[config.mk]
export PLATFORM = ihp-sg13g2
export DESIGN_NAME = cluster_boot_seq
export DESIGN_NICKNAME = d
export VERILOG_FILES = /design/src/rtl/cluster_boot_seq_pkg.sv /design/src/rtl/cluster_boot_seq_timer.sv /design/src/rtl/cluster_boot_seq.sv
export SDC_FILE = /design/constraint.sdc
export NUM_CORES = 1
export LEC_CHECK = 0
export BUFFER_PORTS_ARGS = -buffer_cell sg13g2_buf_2
export CORE_AREA = 20 20 188 191
export CTS_BUF_LIST = sg13g2_buf_8
export CTS_CLUSTER_DIAMETER = 30
export DETAILED_ROUTE_END_ITERATION = 8
export DIE_AREA = 0 0 208 211
export GPL_TIMING_DRIVEN = 0
export PLACE_DENSITY = 0.84
export SYNTH_ARGS = -nofsm -noshare
export SYNTH_HDL_FRONTEND = slang
export SYNTH_SLANG_ARGS = --single-unit
[constraint.sdc]
create_clock -name clk_i -period 9.6 [get_ports clk_i]
set_input_delay 1.44 -clock clk_i [delete_from_list [all_inputs] [get_ports clk_i]]
set_output_delay 1.44 -clock clk_i [all_outputs]
set_load 0.01 [all_outputs]
[src/rtl/cluster_boot_seq_pkg.sv]
// rtl/cluster_boot_seq_pkg.sv - shared types and helpers for the cluster boot sequencer
package cluster_boot_seq_pkg;

    typedef enum logic [2:0] {
        ST_IDLE,
        ST_DELAY,
        ST_REQ,
        ST_RSP,
        ST_IRQ,
        ST_ERROR
    } state_e;

    // Bit position of core `core` of cluster `cluster` within the flat msip vector
    function automatic int unsigned msip_idx(input int unsigned cluster,
                                             input int unsigned core,
                                             input int unsigned nr_cores);
        return cluster * nr_cores + core;
    endfunction

endpackage

[src/rtl/cluster_boot_seq_timer.sv]
// rtl/cluster_boot_seq_timer.sv - loadable down-counter shared by the delay and irq-hold phases
module cluster_boot_seq_timer #(
    parameter int unsigned Width = 4
) (
    input  logic             clk_i,
    input  logic             rst_i,
    input  logic             load_i,
    input  logic [Width-1:0] load_val_i,
    input  logic             dec_i,
    output logic             expired_o
);

    logic [Width-1:0] cnt_q;
    logic [Width-1:0] cnt_d;

    // Load wins over decrement; decrement saturates at zero
    always_comb begin
        cnt_d = cnt_q;
        if (load_i) begin
            cnt_d = load_val_i;
        end else if (dec_i && (cnt_q != '0)) begin
            cnt_d = cnt_q - 1'b1;
        end
    end

    // Counter register
    always_ff @(posedge clk_i or posedge rst_i) begin
        if (rst_i) begin
            cnt_q <= '0;
        end else begin
            cnt_q <= cnt_d;
        end
    end

    // Expired one count early so the owning state leaves on the edge the count reaches zero
    assign expired_o = (cnt_q <= Width'(1));

endmodule

[src/rtl/cluster_boot_seq.sv]
// rtl/cluster_boot_seq.sv - boots every cluster via scratch writes then pulses msip (option: CLUSTER_BOOT_SEQ_RETRY_EN)
module cluster_boot_seq
    import cluster_boot_seq_pkg::*;
#(
    parameter int unsigned          NrClusters    = 2,
    parameter int unsigned          NrCores       = 9,
    parameter int unsigned          AddrWidth     = 48,
    parameter int unsigned          DataWidth     = 32,
    parameter logic [AddrWidth-1:0] ClusterStride = AddrWidth'('h40000),
    parameter logic [AddrWidth-1:0] ScratchOffset = AddrWidth'('h180),
    parameter int unsigned          BootDelay     = 1000,
    parameter int unsigned          IrqHold       = 16
`ifdef CLUSTER_BOOT_SEQ_RETRY_EN
    ,
    parameter int unsigned          MaxRetries    = 3
`endif
) (
    input  logic                          clk_i,
    input  logic                          rst_i,
    input  logic                          start_i,
    input  logic [AddrWidth-1:0]          base_addr_i,
    input  logic [DataWidth-1:0]          entry_point_i,
    output logic                          req_valid_o,
    input  logic                          req_ready_i,
    output logic [AddrWidth-1:0]          req_addr_o,
    output logic [DataWidth-1:0]          req_data_o,
    input  logic                          rsp_valid_i,
    input  logic                          rsp_error_i,
    output logic [NrClusters*NrCores-1:0] msip_o,
    output logic                          busy_o,
    output logic                          done_o,
    output logic                          error_o
);

    localparam int unsigned TimerMax   = (BootDelay > IrqHold) ? BootDelay : IrqHold;
    localparam int unsigned TimerWidth = $clog2(TimerMax + 1);
    localparam int unsigned IdxWidth   = (NrClusters > 1) ? $clog2(NrClusters) : 1;
    localparam int unsigned MsipWidth  = NrClusters * NrCores;
    localparam logic [IdxWidth-1:0] LastIdx = IdxWidth'(NrClusters - 1);

    function automatic logic [MsipWidth-1:0] all_msip();
        logic [MsipWidth-1:0] m;
        m = '0;
        for (int unsigned c = 0; c < NrClusters; c++) begin
            for (int unsigned k = 0; k < NrCores; k++) begin
                m = m | (MsipWidth'(1) << msip_idx(c, k, NrCores));
            end
        end
        return m;
    endfunction

    localparam logic [MsipWidth-1:0] MsipAll = all_msip();

    // Scratch register address of a cluster; wraps modulo 2^AddrWidth
    function automatic logic [AddrWidth-1:0] scratch_addr(input logic [AddrWidth-1:0] base,
                                                          input logic [IdxWidth-1:0]  idx);
        return base + AddrWidth'(idx) * ClusterStride + ScratchOffset;
    endfunction

    state_e                 state_q;
    logic [AddrWidth-1:0]   base_q;
    logic [DataWidth-1:0]   entry_q;
    logic [IdxWidth-1:0]    idx_q;
    logic [IdxWidth-1:0]    idx_inc;
    logic                   req_valid_q;
    logic [AddrWidth-1:0]   req_addr_q;
    logic [MsipWidth-1:0]   msip_q;
    logic                   busy_q;
    logic                   done_q;
    logic                   error_q;

    logic                   tmr_load;
    logic [TimerWidth-1:0]  tmr_val;
    logic                   tmr_dec;
    logic                   tmr_expired;

`ifdef CLUSTER_BOOT_SEQ_RETRY_EN
    localparam int unsigned RetryWidth = (MaxRetries > 0) ? $clog2(MaxRetries + 1) : 1;
    logic [RetryWidth-1:0]  retry_q;
`endif

    assign idx_inc = idx_q + 1'b1;

    // Timer is loaded on start and on the last good response, counted down in Delay and Irq
    always_comb begin
        tmr_load = 1'b0;
        tmr_val  = '0;
        tmr_dec  = 1'b0;
        case (state_q)
            ST_IDLE: begin
                if (start_i) begin
                    tmr_load = 1'b1;
                    tmr_val  = TimerWidth'(BootDelay);
                end
            end
            ST_DELAY, ST_IRQ: tmr_dec = 1'b1;
            ST_RSP: begin
                if (rsp_valid_i && !rsp_error_i && (idx_q == LastIdx)) begin
                    tmr_load = 1'b1;
                    tmr_val  = TimerWidth'(IrqHold);
                end
            end
            default: ;
        endcase
    end

    cluster_boot_seq_timer #(
        .Width (TimerWidth)
    ) i_timer (
        .clk_i      (clk_i),
        .rst_i      (rst_i),
        .load_i     (tmr_load),
        .load_val_i (tmr_val),
        .dec_i      (tmr_dec),
        .expired_o  (tmr_expired)
    );

    // Sequencer FSM with all outputs registered alongside the state
    always_ff @(posedge clk_i or posedge rst_i) begin
        if (rst_i) begin
            state_q     <= ST_IDLE;
            base_q      <= '0;
            entry_q     <= '0;
            idx_q       <= '0;
            req_valid_q <= 1'b0;
            req_addr_q  <= '0;
            msip_q      <= '0;
            busy_q      <= 1'b0;
            done_q      <= 1'b0;
            error_q     <= 1'b0;
`ifdef CLUSTER_BOOT_SEQ_RETRY_EN
            retry_q     <= '0;
`endif
        end else begin
            done_q <= 1'b0;
            case (state_q)
                ST_IDLE: begin
                    if (start_i) begin
                        base_q     <= base_addr_i;
                        entry_q    <= entry_point_i;
                        idx_q      <= '0;
                        req_addr_q <= scratch_addr(base_addr_i, '0);
                        error_q    <= 1'b0;
                        busy_q     <= 1'b1;
`ifdef CLUSTER_BOOT_SEQ_RETRY_EN
                        retry_q    <= '0;
`endif
                        if (BootDelay == 0) begin
                            req_valid_q <= 1'b1;
                            state_q     <= ST_REQ;
                        end else begin
                            state_q     <= ST_DELAY;
                        end
                    end
                end
                ST_DELAY: begin
                    if (tmr_expired) begin
                        req_valid_q <= 1'b1;
                        state_q     <= ST_REQ;
                    end
                end
                ST_REQ: begin
                    if (req_ready_i) begin
                        req_valid_q <= 1'b0;
                        state_q     <= ST_RSP;
                    end
                end
                ST_RSP: begin
                    if (rsp_valid_i) begin
                        if (!rsp_error_i) begin
                            if (idx_q == LastIdx) begin
                                msip_q  <= MsipAll;
                                state_q <= ST_IRQ;
                            end else begin
                                idx_q       <= idx_inc;
                                req_addr_q  <= scratch_addr(base_q, idx_inc);
                                req_valid_q <= 1'b1;
                                state_q     <= ST_REQ;
`ifdef CLUSTER_BOOT_SEQ_RETRY_EN
                                retry_q     <= '0;
`endif
                            end
                        end
`ifdef CLUSTER_BOOT_SEQ_RETRY_EN
                        else if (retry_q < RetryWidth'(MaxRetries)) begin
                            retry_q     <= retry_q + 1'b1;
                            req_valid_q <= 1'b1;
                            state_q     <= ST_REQ;
                        end
`endif
                        else begin
                            error_q <= 1'b1;
                            busy_q  <= 1'b0;
                            state_q <= ST_ERROR;
                        end
                    end
                end
                ST_IRQ: begin
                    if (tmr_expired) begin
                        msip_q  <= '0;
                        done_q  <= 1'b1;
                        busy_q  <= 1'b0;
                        state_q <= ST_IDLE;
                    end
                end
                ST_ERROR: state_q <= ST_IDLE;
                default:  state_q <= ST_IDLE;
            endcase
        end
    end

    assign req_valid_o = req_valid_q;
    assign req_addr_o  = req_addr_q;
    assign req_data_o  = entry_q;
    assign msip_o      = msip_q;
    assign busy_o      = busy_q;
    assign done_o      = done_q;
    assign error_o     = error_q;

endmodule

== Word-level counts from Yosys, hierarchy flattened ==
Cells that the tools add are included.

* Register bits after elaboration: 164
* Output and inout port bits: 102
* Input bits: 86
* Logic and storage cells: 98

* Magnitude comparators: 1
* $add $sub $neg: 5
* Eq/ne operators: 13
* Muxes and demuxes: 48
* Reduce and logical (&&, ||, !) cells: 20

{| class="wikitable"
|+ Operator list
! cell !! number
|-
| 48-bit two-way mux || 4
|-
| 48-bit by 9-bit adder with 48-bit output (second input constant) || 2
|-
| 48-bit case mux with 2 select lines || 1
|-
| 18-bit two-way mux || 4
|-
| 48-bit by 19-bit adder with 48-bit output || 1
|-
| 18-bit case mux with 2 select lines || 1
|-
| 10-bit two-way mux || 3
|-
| 3-bit two-way mux || 7
|-
| 1-bit two-way mux || 20
|-
| 10-bit case mux with 2 select lines || 1
|-
| 5-bit AND reduction || 4
|-
| 3-bit case mux with 5 select lines || 1
|-
| 2-bit inequality test (second input constant) || 7
|-
| 10-bit by 1-bit <= comparator with 1-bit output (second input constant) || 1
|-
| 10-bit nonzero test || 1
|-
| 10-bit by 1-bit subtractor with 10-bit output (second input constant) || 1
|-
| 4-bit AND reduction || 2
|-
| 3-bit by 2-bit equality test with 1-bit output (second input constant) || 2
|-
| 1-bit case mux with 2 select lines || 3
|-
| 1-bit case mux with 3 select lines || 2
|-
| 6-bit AND reduction || 1
|-
| 2-bit nonzero test || 3
|-
| 3-bit nonzero test || 2
|-
| 5-bit two-way mux || 1
|-
| 9 further kinds || 12
|}

== Longest topological paths before layout ==
Gate-level depths: netlist of the first run.

* Depth in word-level cells: 7
* Depth in mapped cells: 10
* Gate-level depth less buffers: 7

== Modules after synthesis ==
From an unflattened synthesis of the first run, not the netlist that was laid out.

* Cells, all modules: 796
* Area total of the unflattened synthesis: 14488.9 um^2

{| class="wikitable"
|+ By module, submodules not included
! module !! area an instance (um^2) !! cells each !! instances !! sequential area each (um^2)
|-
| cluster_boot_seq || 13365.9 || 721 || 1 || 6711.5
|-
| cluster_boot_seq_timer || 1123.0 || 75 || 1 || 489.9
|}

== Worst setup path before layout of the first run ==
No wires, ideal clock.

* Path kind: in2reg
* From: input base_addr_i[27]
* To: register req_addr_q[47], in the netlist req_addr_o[47]
* Setup time: 0.121 ns
* Path buffers: 2
* Arrival: 2.522 ns
* Stages on the path: 9
* Data required time: 9.479 ns
* Setup slack: 6.957 ns
* Cell sequence: buf_4 nand4_1 nor3_1 and4_1 buf_2 and2_1 nand4_1 or4_1 nand4_1

* Longest elaborated chain between the ends: 3

{| class="wikitable"
|+ Ends and longest elaborated chain
! what !! RTL line !! source
|-
| start, declared || cluster_boot_seq.sv:21 || <nowiki>input logic [AddrWidth-1:0] base_addr_i,</nowiki>
|-
| 48-bit by 9-bit adder with 48-bit output || cluster_boot_seq.sv:57 || <nowiki>return base + AddrWidth'(idx) * ClusterStride + ScratchOffset;</nowiki>
|-
| 48-bit two-way mux || cluster_boot_seq.sv:138 || <nowiki>if (start_i) begin</nowiki>
|-
| 48-bit case mux with 2 select lines || cluster_boot_seq.sv:136 || <nowiki>case (state_q)</nowiki>
|-
| end signal, assigned || cluster_boot_seq.sv:142 || <nowiki>req_addr_q <= scratch_addr(base_addr_i, '0);</nowiki>
|-
| end signal, assigned || cluster_boot_seq.sv:176 || <nowiki>req_addr_q <= scratch_addr(base_q, idx_inc);</nowiki>
|-
| end, declared || cluster_boot_seq.sv:66 || <nowiki>logic [AddrWidth-1:0] req_addr_q;</nowiki>
|}

Every way passes these cells. The select of a mux whose other input is x is not followed.
A chain may end at the register's enable or synchronous reset.

== Worst setup path in the final report of the first run ==
* From: input rsp_valid_i
* To: register req_addr_q[9], in the netlist req_addr_o[9]

* Longest elaborated chain between the ends: 2

{| class="wikitable"
|+ Ends and longest elaborated chain
! what !! RTL line !! source
|-
| start, declared || cluster_boot_seq.sv:27 || <nowiki>input logic rsp_valid_i,</nowiki>
|-
| 2-bit inequality test (no source line) || n/a ||
|-
| 5-bit AND reduction (no source line) || n/a ||
|}

Every way passes these cells.

==> metrics.txt, run 1 <==
CP Depth=11; worst r2r src=state_q[2]; Fillers=~1,400; Cell Pwr Density=83.8 nW/um^2; I/O pins=around 190; CTS tree=done; Placeable Area=27,900 um^2; Seq/Total Area, Yosys=51.9%; largest family of logic cells by synthesized area=simple AND/OR/NAND/NOR gates; final non-filler cell total=1,041; Pins Over Slew Limit=0; Final setup viols=0; Worst Setup SP=rsp_valid_i; TritonCTS buffer count=49; reg2reg setup slack=7500 ps; XOR/XNOR Fraction of Synth Area=8.05%; top post-synthesis cells by count=147 x dfrbpq_1, 90 x mux2_1, 58 x nand2_1; Max-slew headroom=85.8%; warning count from the yosys run=1; die footprint=43,900 um^2; multi-input logic area=6020 um^2; failing checks=fanout limit; crit path buf inv count=5; Setup WS post-layout=between 6000 and 7000 ps; worst-margin pin slew=356 ps; setup TNS=0 ps; syn_area_per_cell=18.8 um^2; Post-CTS Setup Inserts=0; Top FF cell, synth=dfrbpq_1; global-route wire length before repair=48,000 um; critical path's top delay family=simple AND/OR/NAND/NOR gates; max incr delay on CP=300 ps; Root Buffer=buf_8; GP Congestion=0.527; area fraction in compound gates after synthesis=7.93%; multiplexer area fraction after synthesis=12.1%; initial antenna violation count=0; Netlist Area Pre-Place=~14,000 um^2; Layout area overhead=23.8%; class of the worst hold path=reg2reg; Synth cell types=37; WL/cell=approximately 31 um; DR pass1 iterations=5; max-fanout violation count=1; FF/Latch Area=7200 um^2; largest net degree at the start of global routing=17; Post-Syn Nets=825; Rows=44; die width=208 um; port buffer count=182; fin area=approximately 17,000 um^2; Critical Path RT=9770 ps; Routed Antenna Nets=0; critical path cell sequence=buf_2 > nor2b_1 > nor2b_1 > nand2_1 > nand2_1 > buf_8 > buf_1 > buf_2 > buf_1 > nor2_1 > a21oi_1; cells after synthesis=739; Post-DP Area=15,900 um^2; R2R cell count=13; Iter 0 DRT Violations=494; RSZ-0062 raised after global routing=no; All-Layer GR Usage=~9.7%; Synth area leaders=dfrbpq_1 52%, mux2_1 12%, xnor2_1 4.5%; final core occ=61.6%; final hold violation count=0; total wire length=around 32,000 um; most frequent cell after synthesis=dfrbpq_1; crit path capture=req_addr_o[9]; area leader, netlist=dfrbpq_1; CP max stage cell=nand2_1; # diodes=0; Sink Count=around 150; Well Taps=0; die height=211 um; share of Yosys cell area claimed by the top area cell type=51.9%; Max rail drop VDD=1.25 mV; Post-CTS Hold Buffers=0; CTS clk-pin slew, worst paths=around 30 ps; max_cap viols=0; Critical Path Source Type=primary input; crit path kind=in2reg; Starting Density=49.8%; Tcrit/Tclk final=roughly 32%; DRC=0; via count=between 6,000 and 7,000; Worst-Skew Late Latency=300 ps; # nets final=roughly 1,100; fraction of layout cells with a size suffix above 1=25.3%; simple-gate share of the synthesized area=15.3%; arrival time at the worst endpoint=3240 ps; skew final=7.50 ps; static leakage=0.789 uW; Critical Path End Type=flop; H-tree levels=5; Post-DP HPWL=25,000 um; worst-path maximum fanout=8; Synth Register Bits=147; FF-to-FF End=req_addr_o[9]; Peak Freq=325 MHz; Place WS=approximately 6300 ps; minimum clock period=just over 3000 ps; outcome=finished, violations left; clk buf depth=3; placed insts=about 1,000; vias per cell=6.26; grt ovf=0; Post-CTS Resized=0; vias in the first global route=6,708
tightest hold or removal path: stages, from the launching register on:
cell and delay [ps]:
dfrbpq_1 180, nand2_1 40, o21ai_1 40
where the power goes:
group	internal [uW]	switching [uW]
Clock	377	202
Sequential	821	0
Combinational	16.3	22.9
routing by layer:
metal / global-route usage [%] / up-vias / wire length [um]
Metal4: 0.509 / 4 / 1210
Metal1: - / 3288 / -
Metal2: 22.9 / 3047 / 16100
Metal3: 15.9 / 175 / 14800
Metal5: 0 / - / 30
cell families (layout without fill, tap and decap cells):
logic type / count (synthesis) / after routing
XOR/XNOR: 77 / 77
multiplexers: 92 / 92
buffers and inverters: 80 / 382
flip-flops: 147 / 147
AO/OA/AOI/OAI: 108 / 108
AND/OR/NAND/NOR: 235 / 235
per-stage QoR:
step,total power (uW),hold slack (ps)
after detailed placement,866,278
final,1440,287
after global placement,870,273
after floorplan,849,271
after CTS,1440,289
after global routing,1470,315
state kept, by name, indices dropped and copies added, names as in the netlist:
register       count
req_valid_o        1
i_timer.cnt_q     10
state_q            3
msip_o             1
done_o             1
req_addr_o        48
req_data_o        32
busy_o             1
idx_q              1
base_q            48
error_o            1
area by class of cell:
class	count	share of cell area [%]
buffer	63	3.30
clock buffer	49	6.73
clock inverter	13	0.412
inverter	17	0.539
multi-input combinational	512	35.0
sequential	147	41.9
timing repair buffer	240	12.1
cells in the final DEF, fill, tap and decap left out, types with 8 or more instances in the layout:
cell type,count
a21oi_1,27
a221oi_1,13
a22oi_1,17
and2_1,11
and3_1,8
and4_1,9
buf_1,103
buf_2,191
buf_8,52
dfrbpq_1,147
inv_1,30
mux2_1,90
nand2_1,58
nand2b_1,9
nand3_1,26
nand4_1,21
nor2_1,53
nor3_1,11
o21ai_1,46
xnor2_1,43
xor2_1,34
how the worst min path moves through the flow:
| stage | from | cells after the start | to | slack (ps) |
|---|---|---|---|---|
| 2_1_floorplan | base_q[18] | 2 | base_q[18] | 270 |
| 3_3_place_gp | req_addr_o[18] | 2 | req_addr_o[18] | 270 |
| 3_5_place_dp | req_addr_o[13] | 2 | req_addr_o[13] | 280 |
| 4_1_cts | req_addr_o[17] | 2 | req_addr_o[17] | 290 |
| 5_1_grt | base_q[18] | 2 | base_q[18] | 320 |
| 6_report | req_addr_o[17] | 2 | req_addr_o[17] | 290 |
(Power assumes the default switching activity.)
==> inputs of run 2 (changes only) <==
--- a/config.mk
+++ b/config.mk
@@ -5,6 +5,7 @@
 export SDC_FILE = /design/constraint.sdc
 export NUM_CORES = 1
 export LEC_CHECK = 0
+export ABC_AREA = 1
 export BUFFER_PORTS_ARGS = -buffer_cell sg13g2_buf_2
 export CORE_AREA = 20 20 188 191
 export CTS_BUF_LIST = sg13g2_buf_8
@@ -12,7 +13,7 @@
 export DETAILED_ROUTE_END_ITERATION = 8
 export DIE_AREA = 0 0 208 211
 export GPL_TIMING_DRIVEN = 0
-export PLACE_DENSITY = 0.84
+export PLACE_DENSITY = 0.87
 export SYNTH_ARGS = -nofsm -noshare
 export SYNTH_HDL_FRONTEND = slang
 export SYNTH_SLANG_ARGS = --single-unit
==> constraint.sdc (replaced) <==
create_clock -name clk_i -period 2.75 [get_ports clk_i]
set_input_delay 0.4125 -clock clk_i [delete_from_list [all_inputs] [get_ports clk_i]]
set_output_delay 0.4125 -clock clk_i [all_outputs]
set_load 0.01 [all_outputs]
==> run 2 against run 1 <==
Net effect:
- the flow still finishes with violations (fanout limit)
- total power grew to 6.9 times the previous value
- clock power grew to 3.5 times the previous value
- first-iteration DRC count is 2.6% lower
- final cell count is 20% higher
- critical path type is now reg2reg
- largest power group unchanged
- highest routed layer unchanged
==> metrics.txt, run 2 <==
outcome=finished, violations left; failing checks=fanout limit; max-fanout violation count=1; # nets final=1,325; crit path kind=reg2reg; final non-filler cell total=1,250; DRC=0; clk buf depth=3; global-route wire length before repair=approximately 53,000 um; XOR/XNOR Fraction of Synth Area=1.15%; Most Frequent Cell on Critical Path=nand4_1; top post-synthesis cells by count=154 x inv_1, 147 x dfrbpq_1, 119 x nand2_1; multiplexer area fraction after synthesis=4.85%; Iter 0 DRT Violations=481; Final setup viols=0; Starting Density=49.7%; area leader, netlist=dfrbpq_1; Sink Count=about 150; most common cell after layout, fill and taps aside=buf_2; placed insts=1,178; Synth Register Bits=between 100 and 150; class of the worst hold path=in2reg; Routed Antenna Nets=0; WHS=~280 ps; Rows=44; die height=211 um; Post-DP Area=around 16,000 um^2; CTS clk-pin slew, worst paths=30 ps; fraction of layout cells with a size suffix above 1=20.6%; Critical Path RT=2910 ps; most frequent cell after synthesis=inv_1; Cell Pwr Density=575 nW/um^2; port buffer count=approximately 190; Netlist Area Pre-Place=13,800 um^2; Synth area leaders=dfrbpq_1 52%, o21ai_1 6.4%, nand2_1 6.2%; Post-DP HPWL=28,100 um; Post-Syn Nets=1,014; Metal2 wire length=17,100 um; static leakage=slightly below 0.8 uW; die width=~210 um; Fillers=between 1,000 and 1,500; Max-slew headroom=87.5%; Pins Over Slew Limit=0; Post-CTS Resized=0; fin area=17,300 um^2; H-tree levels=5; Critical Path End Type=flop; WL/cell=28.8 um; area fraction in compound gates after synthesis=14.6%; # diodes=0; total wire length=36,000 um; max_cap viols=0; die footprint=approximately 44,000 um^2; Layout area overhead=25.0%; DR pass1 iterations=4; critical path cell sequence=nor2_1 > nor3_1 > nand4_1 > buf_4 > nor3_2 > nand4_1 > nand2_1 > nand4_1 > buf_2 > nor3_2 > nand4_1 > nor3_2 > buf_2 > nand2b_1 > o21ai_1 > nand3_1 > a22oi_1; Tcrit/Tclk final=94.1%; worst-margin pin slew=312 ps; most frequent cells in the layout=191 x buf_2, 166 x inv_1, 147 x dfrbpq_1; share of Yosys cell area claimed by the top area cell type=52.0%; Critical Path Source Type=flop; cells after synthesis=928; CP max stage cell=nand4_1; worst-path maximum fanout=6; final hold violation count=0; Synth cell types=26; via count=7,598; Metal4 WL=2210 um; minimum clock period=2590 ps; max incr delay on CP=230 ps; largest family of logic cells by synthesized area=simple AND/OR/NAND/NOR gates; Post-CTS Setup Inserts=0; Seq/Total Area, Yosys=52.0%; TritonCTS buffer count=49; Top FF cell, synth=dfrbpq_1; Well Taps=0; CTS tree=done; Post-CTS Hold Buffers=0; vias per cell=6.08; largest net degree at the start of global routing=17; simple-gate share of the synthesized area=18.1%; total power=9950 uW; syn_area_per_cell=14.9 um^2; Peak Freq=386 MHz; crit path buf inv count=3; routed wl Metal3=between 15,000 and 20,000 um; GP Congestion=0.541; vias in the first global route=7,530; initial antenna violation count=0; All-Layer GR Usage=10.7%; critical path's top delay family=simple AND/OR/NAND/NOR gates; Max rail drop VDD=7.84 mV; arrival time at the worst endpoint=~2800 ps; setup TNS=0 ps; warning count from the yosys run=1; skew final=5.29 ps; Placeable Area=27,900 um^2; Worst-Skew Late Latency=300 ps; grt ovf=0; Root Buffer=buf_8; I/O pins=roughly 190
[run 2: cell count changes in the layout (fill, tap and decap cells not counted), sizes merged, moves of 25 or more]
cell	change
nor2	+29
xnor2	-33
nand2	+58
a21oi	+56
o21ai	+52
nor3	+25
xor2	-33
mux2	-55
inv	+139
[run 2: worst paths after layout]
check                           startpoint             end  slack (ps)  cells past startpoint
setup / recovery                 base_q[7]  req_addr_o[41]         160                     17
hold / removal             base_addr_i[15]      base_q[15]         280                      3
setup reg to reg                 base_q[7]  req_addr_o[41]         160                     17
hold reg to reg             req_addr_o[21]  req_addr_o[21]         290                      2
max in group asynchronous            rst_i      base_q[31]        1370                      7
min in group asynchronous            rst_i   req_data_o[4]         620                      4
[run 2: layer usage]
metal	vias to the layer above	global-route usage, %	part of all wire [%]
Metal4	7	0.369	6.2
Metal2	3501	25.5	48
Metal5	-	0	0.11
Metal1	3761	-	-
Metal3	329	17.6	46
[run 2: cell families after synthesis]
group / Yosys count
xor+xnor: 11
compound gates: 214
simple gates: 307
buf+inv: 212
flops: 147
mux: 37
[run 2: metrics by stage]
stage	setup slack, ps	utilization, %
2_1_floorplan	439	-
3_3_place_gp	-90.5	55.8
3_5_place_dp	-238	57.4
4_1_cts	49.7	61.8
5_1_grt	-4.62	62.1
6_report	162	62.1
[run 2: worst min-delay path, stage by stage]
cell     delay [ps]
buf_2            60
nand2_1          40
o21ai_1          40
[run 2: power breakdown]
group | internal [uW] | switching [uW]
Combinational | 1260 | 1980
Sequential | 4360 | 344
Clock | 1320 | 692
[run 2: cell type report]
type	instances	area, um^2	area share (%)
flip-flops and latches	147	7200	41.6
clock buffers	49	1160	6.68
repair buffers	260	2240	12.9
clock inverters	13	70.8	0.409
multi-input cells	569	5350	30.9
inverters	156	855	4.94
plain buffers	56	437	2.53
==> inputs of run 3 (changes only) <==
--- a/config.mk
+++ b/config.mk
@@ -7,13 +7,14 @@
 export LEC_CHECK = 0
 export ABC_AREA = 1
 export BUFFER_PORTS_ARGS = -buffer_cell sg13g2_buf_2
-export CORE_AREA = 20 20 188 191
+export CORE_AREA = 20 20 191 194
 export CTS_BUF_LIST = sg13g2_buf_8
 export CTS_CLUSTER_DIAMETER = 30
 export DETAILED_ROUTE_END_ITERATION = 8
-export DIE_AREA = 0 0 208 211
+export DIE_AREA = 0 0 211 214
 export GPL_TIMING_DRIVEN = 0
-export PLACE_DENSITY = 0.87
+export PLACE_DENSITY = 0.86
 export SYNTH_ARGS = -nofsm -noshare
 export SYNTH_HDL_FRONTEND = slang
+export SYNTH_HIERARCHICAL = 1
 export SYNTH_SLANG_ARGS = --single-unit
==> run 3 against run 2 <==
Net effect:
- the run still ends with fanout limit unresolved
- combinational power down 6%
- first-iteration DRC count is 4.8% higher
- total power is 2.3% lower
- hold slack better by 6.3 ps
- die area grew 2.9%
- utilization decreased by 0.31 points
- synthesized cell count is 5.7% higher
==> metrics.txt, run 3 <==
GP Congestion=about 0.6; final non-filler cell total=1,319; Seq/Total Area, Yosys=50.3%; largest net degree at the start of global routing=17; reg2reg setup slack=160 ps; Critical Path RT=about 2900 ps; Fillers=1,512; Critical Path End Type=flop; Final setup viols=0; most frequent cells in the layout=190 x buf_2, 185 x nand2_1, 156 x inv_1; I/O pins=188; die width=211 um; cells after synthesis=between 900 and 1,000; R2R cell count=22; TritonCTS buffer count=49; via count=7,912; worst r2r src=base_q[7]; syn_area_per_cell=14.6 um^2; crit path capture=req_addr_o[42]; Worst Setup SP=base_addr_i[7]; Synth area leaders=dfrbpq_1 50%, nand2_1 9.5%, o21ai_1 5.8%; WL/cell=27.5 um; Sink Count=147; Peak Freq=384 MHz; outcome=finished, violations left; final hold violation count=0; total wire length=36,300 um; skew final=8.19 ps; DR pass1 iterations=4; most frequent cell after synthesis=nand2_1; failing checks=fanout limit; FF-to-FF End=req_addr_o[47]; H-tree levels=5; Pins Over Slew Limit=0; global-route wire length before repair=54,200 um; Critical Path Source Type=primary input; Max rail drop VDD=14.8 mV; CTS tree=done; warning count from the yosys run=4; Rows=45; Metal2 wire length=between 15,000 and 20,000 um; class of the worst hold path=reg2reg; most common cell after layout, fill and taps aside=buf_2; Post-DP HPWL=28,900 um; Root Buffer=buf_8; worst-path maximum fanout=8; Top FF cell, synth=dfrbpq_1; crit path kind=in2reg; Synth Register Bits=147; Netlist Area Pre-Place=14,300 um^2; setup TNS=0 ps; vias in the first global route=approximately 8,000; Starting Density=49.4%; vias per cell=around 6.0; Post-CTS Hold Buffers=0; minimum clock period=2600 ps; max_cap viols=0; port buffer count=187; share of Yosys cell area claimed by the top area cell type=50.3%; clk buf depth=3; # nets final=~1,400; top post-synthesis cells by count=187 x nand2_1, 147 x dfrbpq_1, 144 x inv_1; fraction of layout cells with a size suffix above 1=20.9%; placed insts=approximately 1,200; area leader, netlist=dfrbpq_1; WHS=slightly below 300 ps; Iter 0 DRT Violations=504; # diodes=0; Placeable Area=29,000 um^2; Worst-Skew Late Latency=310 ps; Well Taps=0; Synth cell types=30; initial antenna violation count=0; Routed Antenna Nets=0; worst-margin pin slew=335 ps; die footprint=45,200 um^2; Tcrit/Tclk final=94.7%; Max-slew headroom=86.6%; final core occ=61.8%; Layout area overhead=25.3%; All-Layer GR Usage=10.5%; total power=slightly below 10,000 uW; arrival time at the worst endpoint=approximately 2800 ps; DRC=0; routed wl Metal3=between 15,000 and 20,000 um; Metal4 WL=about 2200 um; Cell Pwr Density=between 500 and 600 nW/um^2; die height=214 um; Hold Path Depth=2; max-fanout violation count=1; static leakage=around 0.81 uW; CTS clk-pin slew, worst paths=20 ps; grt ovf=0
run 3: changes by cell type after synthesis, moves of 7 or more:
cell and delta:
nand2_1 +68, nand2_2 +7, inv_1 -10, nor2_1 -19
a21oi_1 -16, nor2_2 +7, o21ai_1 -7, nand3_1 +17
nor2b_1 +7
run 3: worst min path at each step:
stage	start	to	slack, ps
after global placement	base_q[6]	base_q[6]	280
after global routing	entry_point_i[25]	req_data_o[25]	270
final	req_addr_o[23]	req_addr_o[23]	290
after CTS	base_addr_i[6]	base_q[6]	280
after detailed placement	base_q[19]	base_q[19]	280
after floorplan	base_q[11]	base_q[11]	270
run 3: worst max-delay path, cell delays in order:
cell and delay, ps:
buf_2 70, nor2_2 50, nor3_2 130, nand4_1 150
buf_4 120, nor3_2 120, nand4_1 140, buf_2 120
nor3_2 130, nand4_1 190, nor3_2 200, nand4_1 130
buf_4 120, nor3_2 110, buf_4 150, nand3_1 100
nand2_1 60, nand3_1 100, nand2_1 80, nand2_2 80
nand2_2 40
run 3: area by class of cell:
cell class / count / area [um^2] / share of cell area, %
clock buffer: 49 / 1160 / 6.45
timing repair buffer: 274 / 2360 / 13.2
multi-input combinational: 628 / 5850 / 32.7
clock inverter: 13 / 70.8 / 0.395
sequential: 147 / 7200 / 40.2
buffer: 58 / 446 / 2.49
inverter: 147 / 811 / 4.53
tie: 3 / 21.8 / 0.122
run 3: timing repair:
action,in CTS,in global routing
setup buffers,2,16
setup endpoints to repair,2,10
pin swaps,1,11
gates resized for setup,0,8
run 3: through the flow:
step	setup slack (ps)	area, um^2
detailed placement	-362	16500
finish	145	17900
global placement	-216	16000
global route	-4.90	17900
CTS	91.1	17800
floorplan	422	14300
run 3: routing by layer:
metal   vias up  part of all wire (%)  global-route usage (%)
Metal5        -                  0.29                       0
Metal4       13                   5.9                   0.129
Metal3      357                    46                    17.4
Metal2     3598                    47                    25.5
Metal1     3944                     -                       -
run 3: logic make-up after synthesis:
family                    after synthesis  synth area share (%)
DFF                                   147                  50.3
other                                   1                0.0507
muxes                                  36                  4.57
and+or+nand+nor                       390                  22.4
xor gates and xnor gates               13                  1.32
buffers and inverters                 205                  8.78
AOI/OAI and AO/OA                     189                  12.5
run 3: report_power, final:
group / internal, uW / total [uW] / switching (uW)
Combinational: 1270 / 3050 / 1770
Clock: 1320 / 2010 / 691
Sequential: 4280 / 4660 / 387
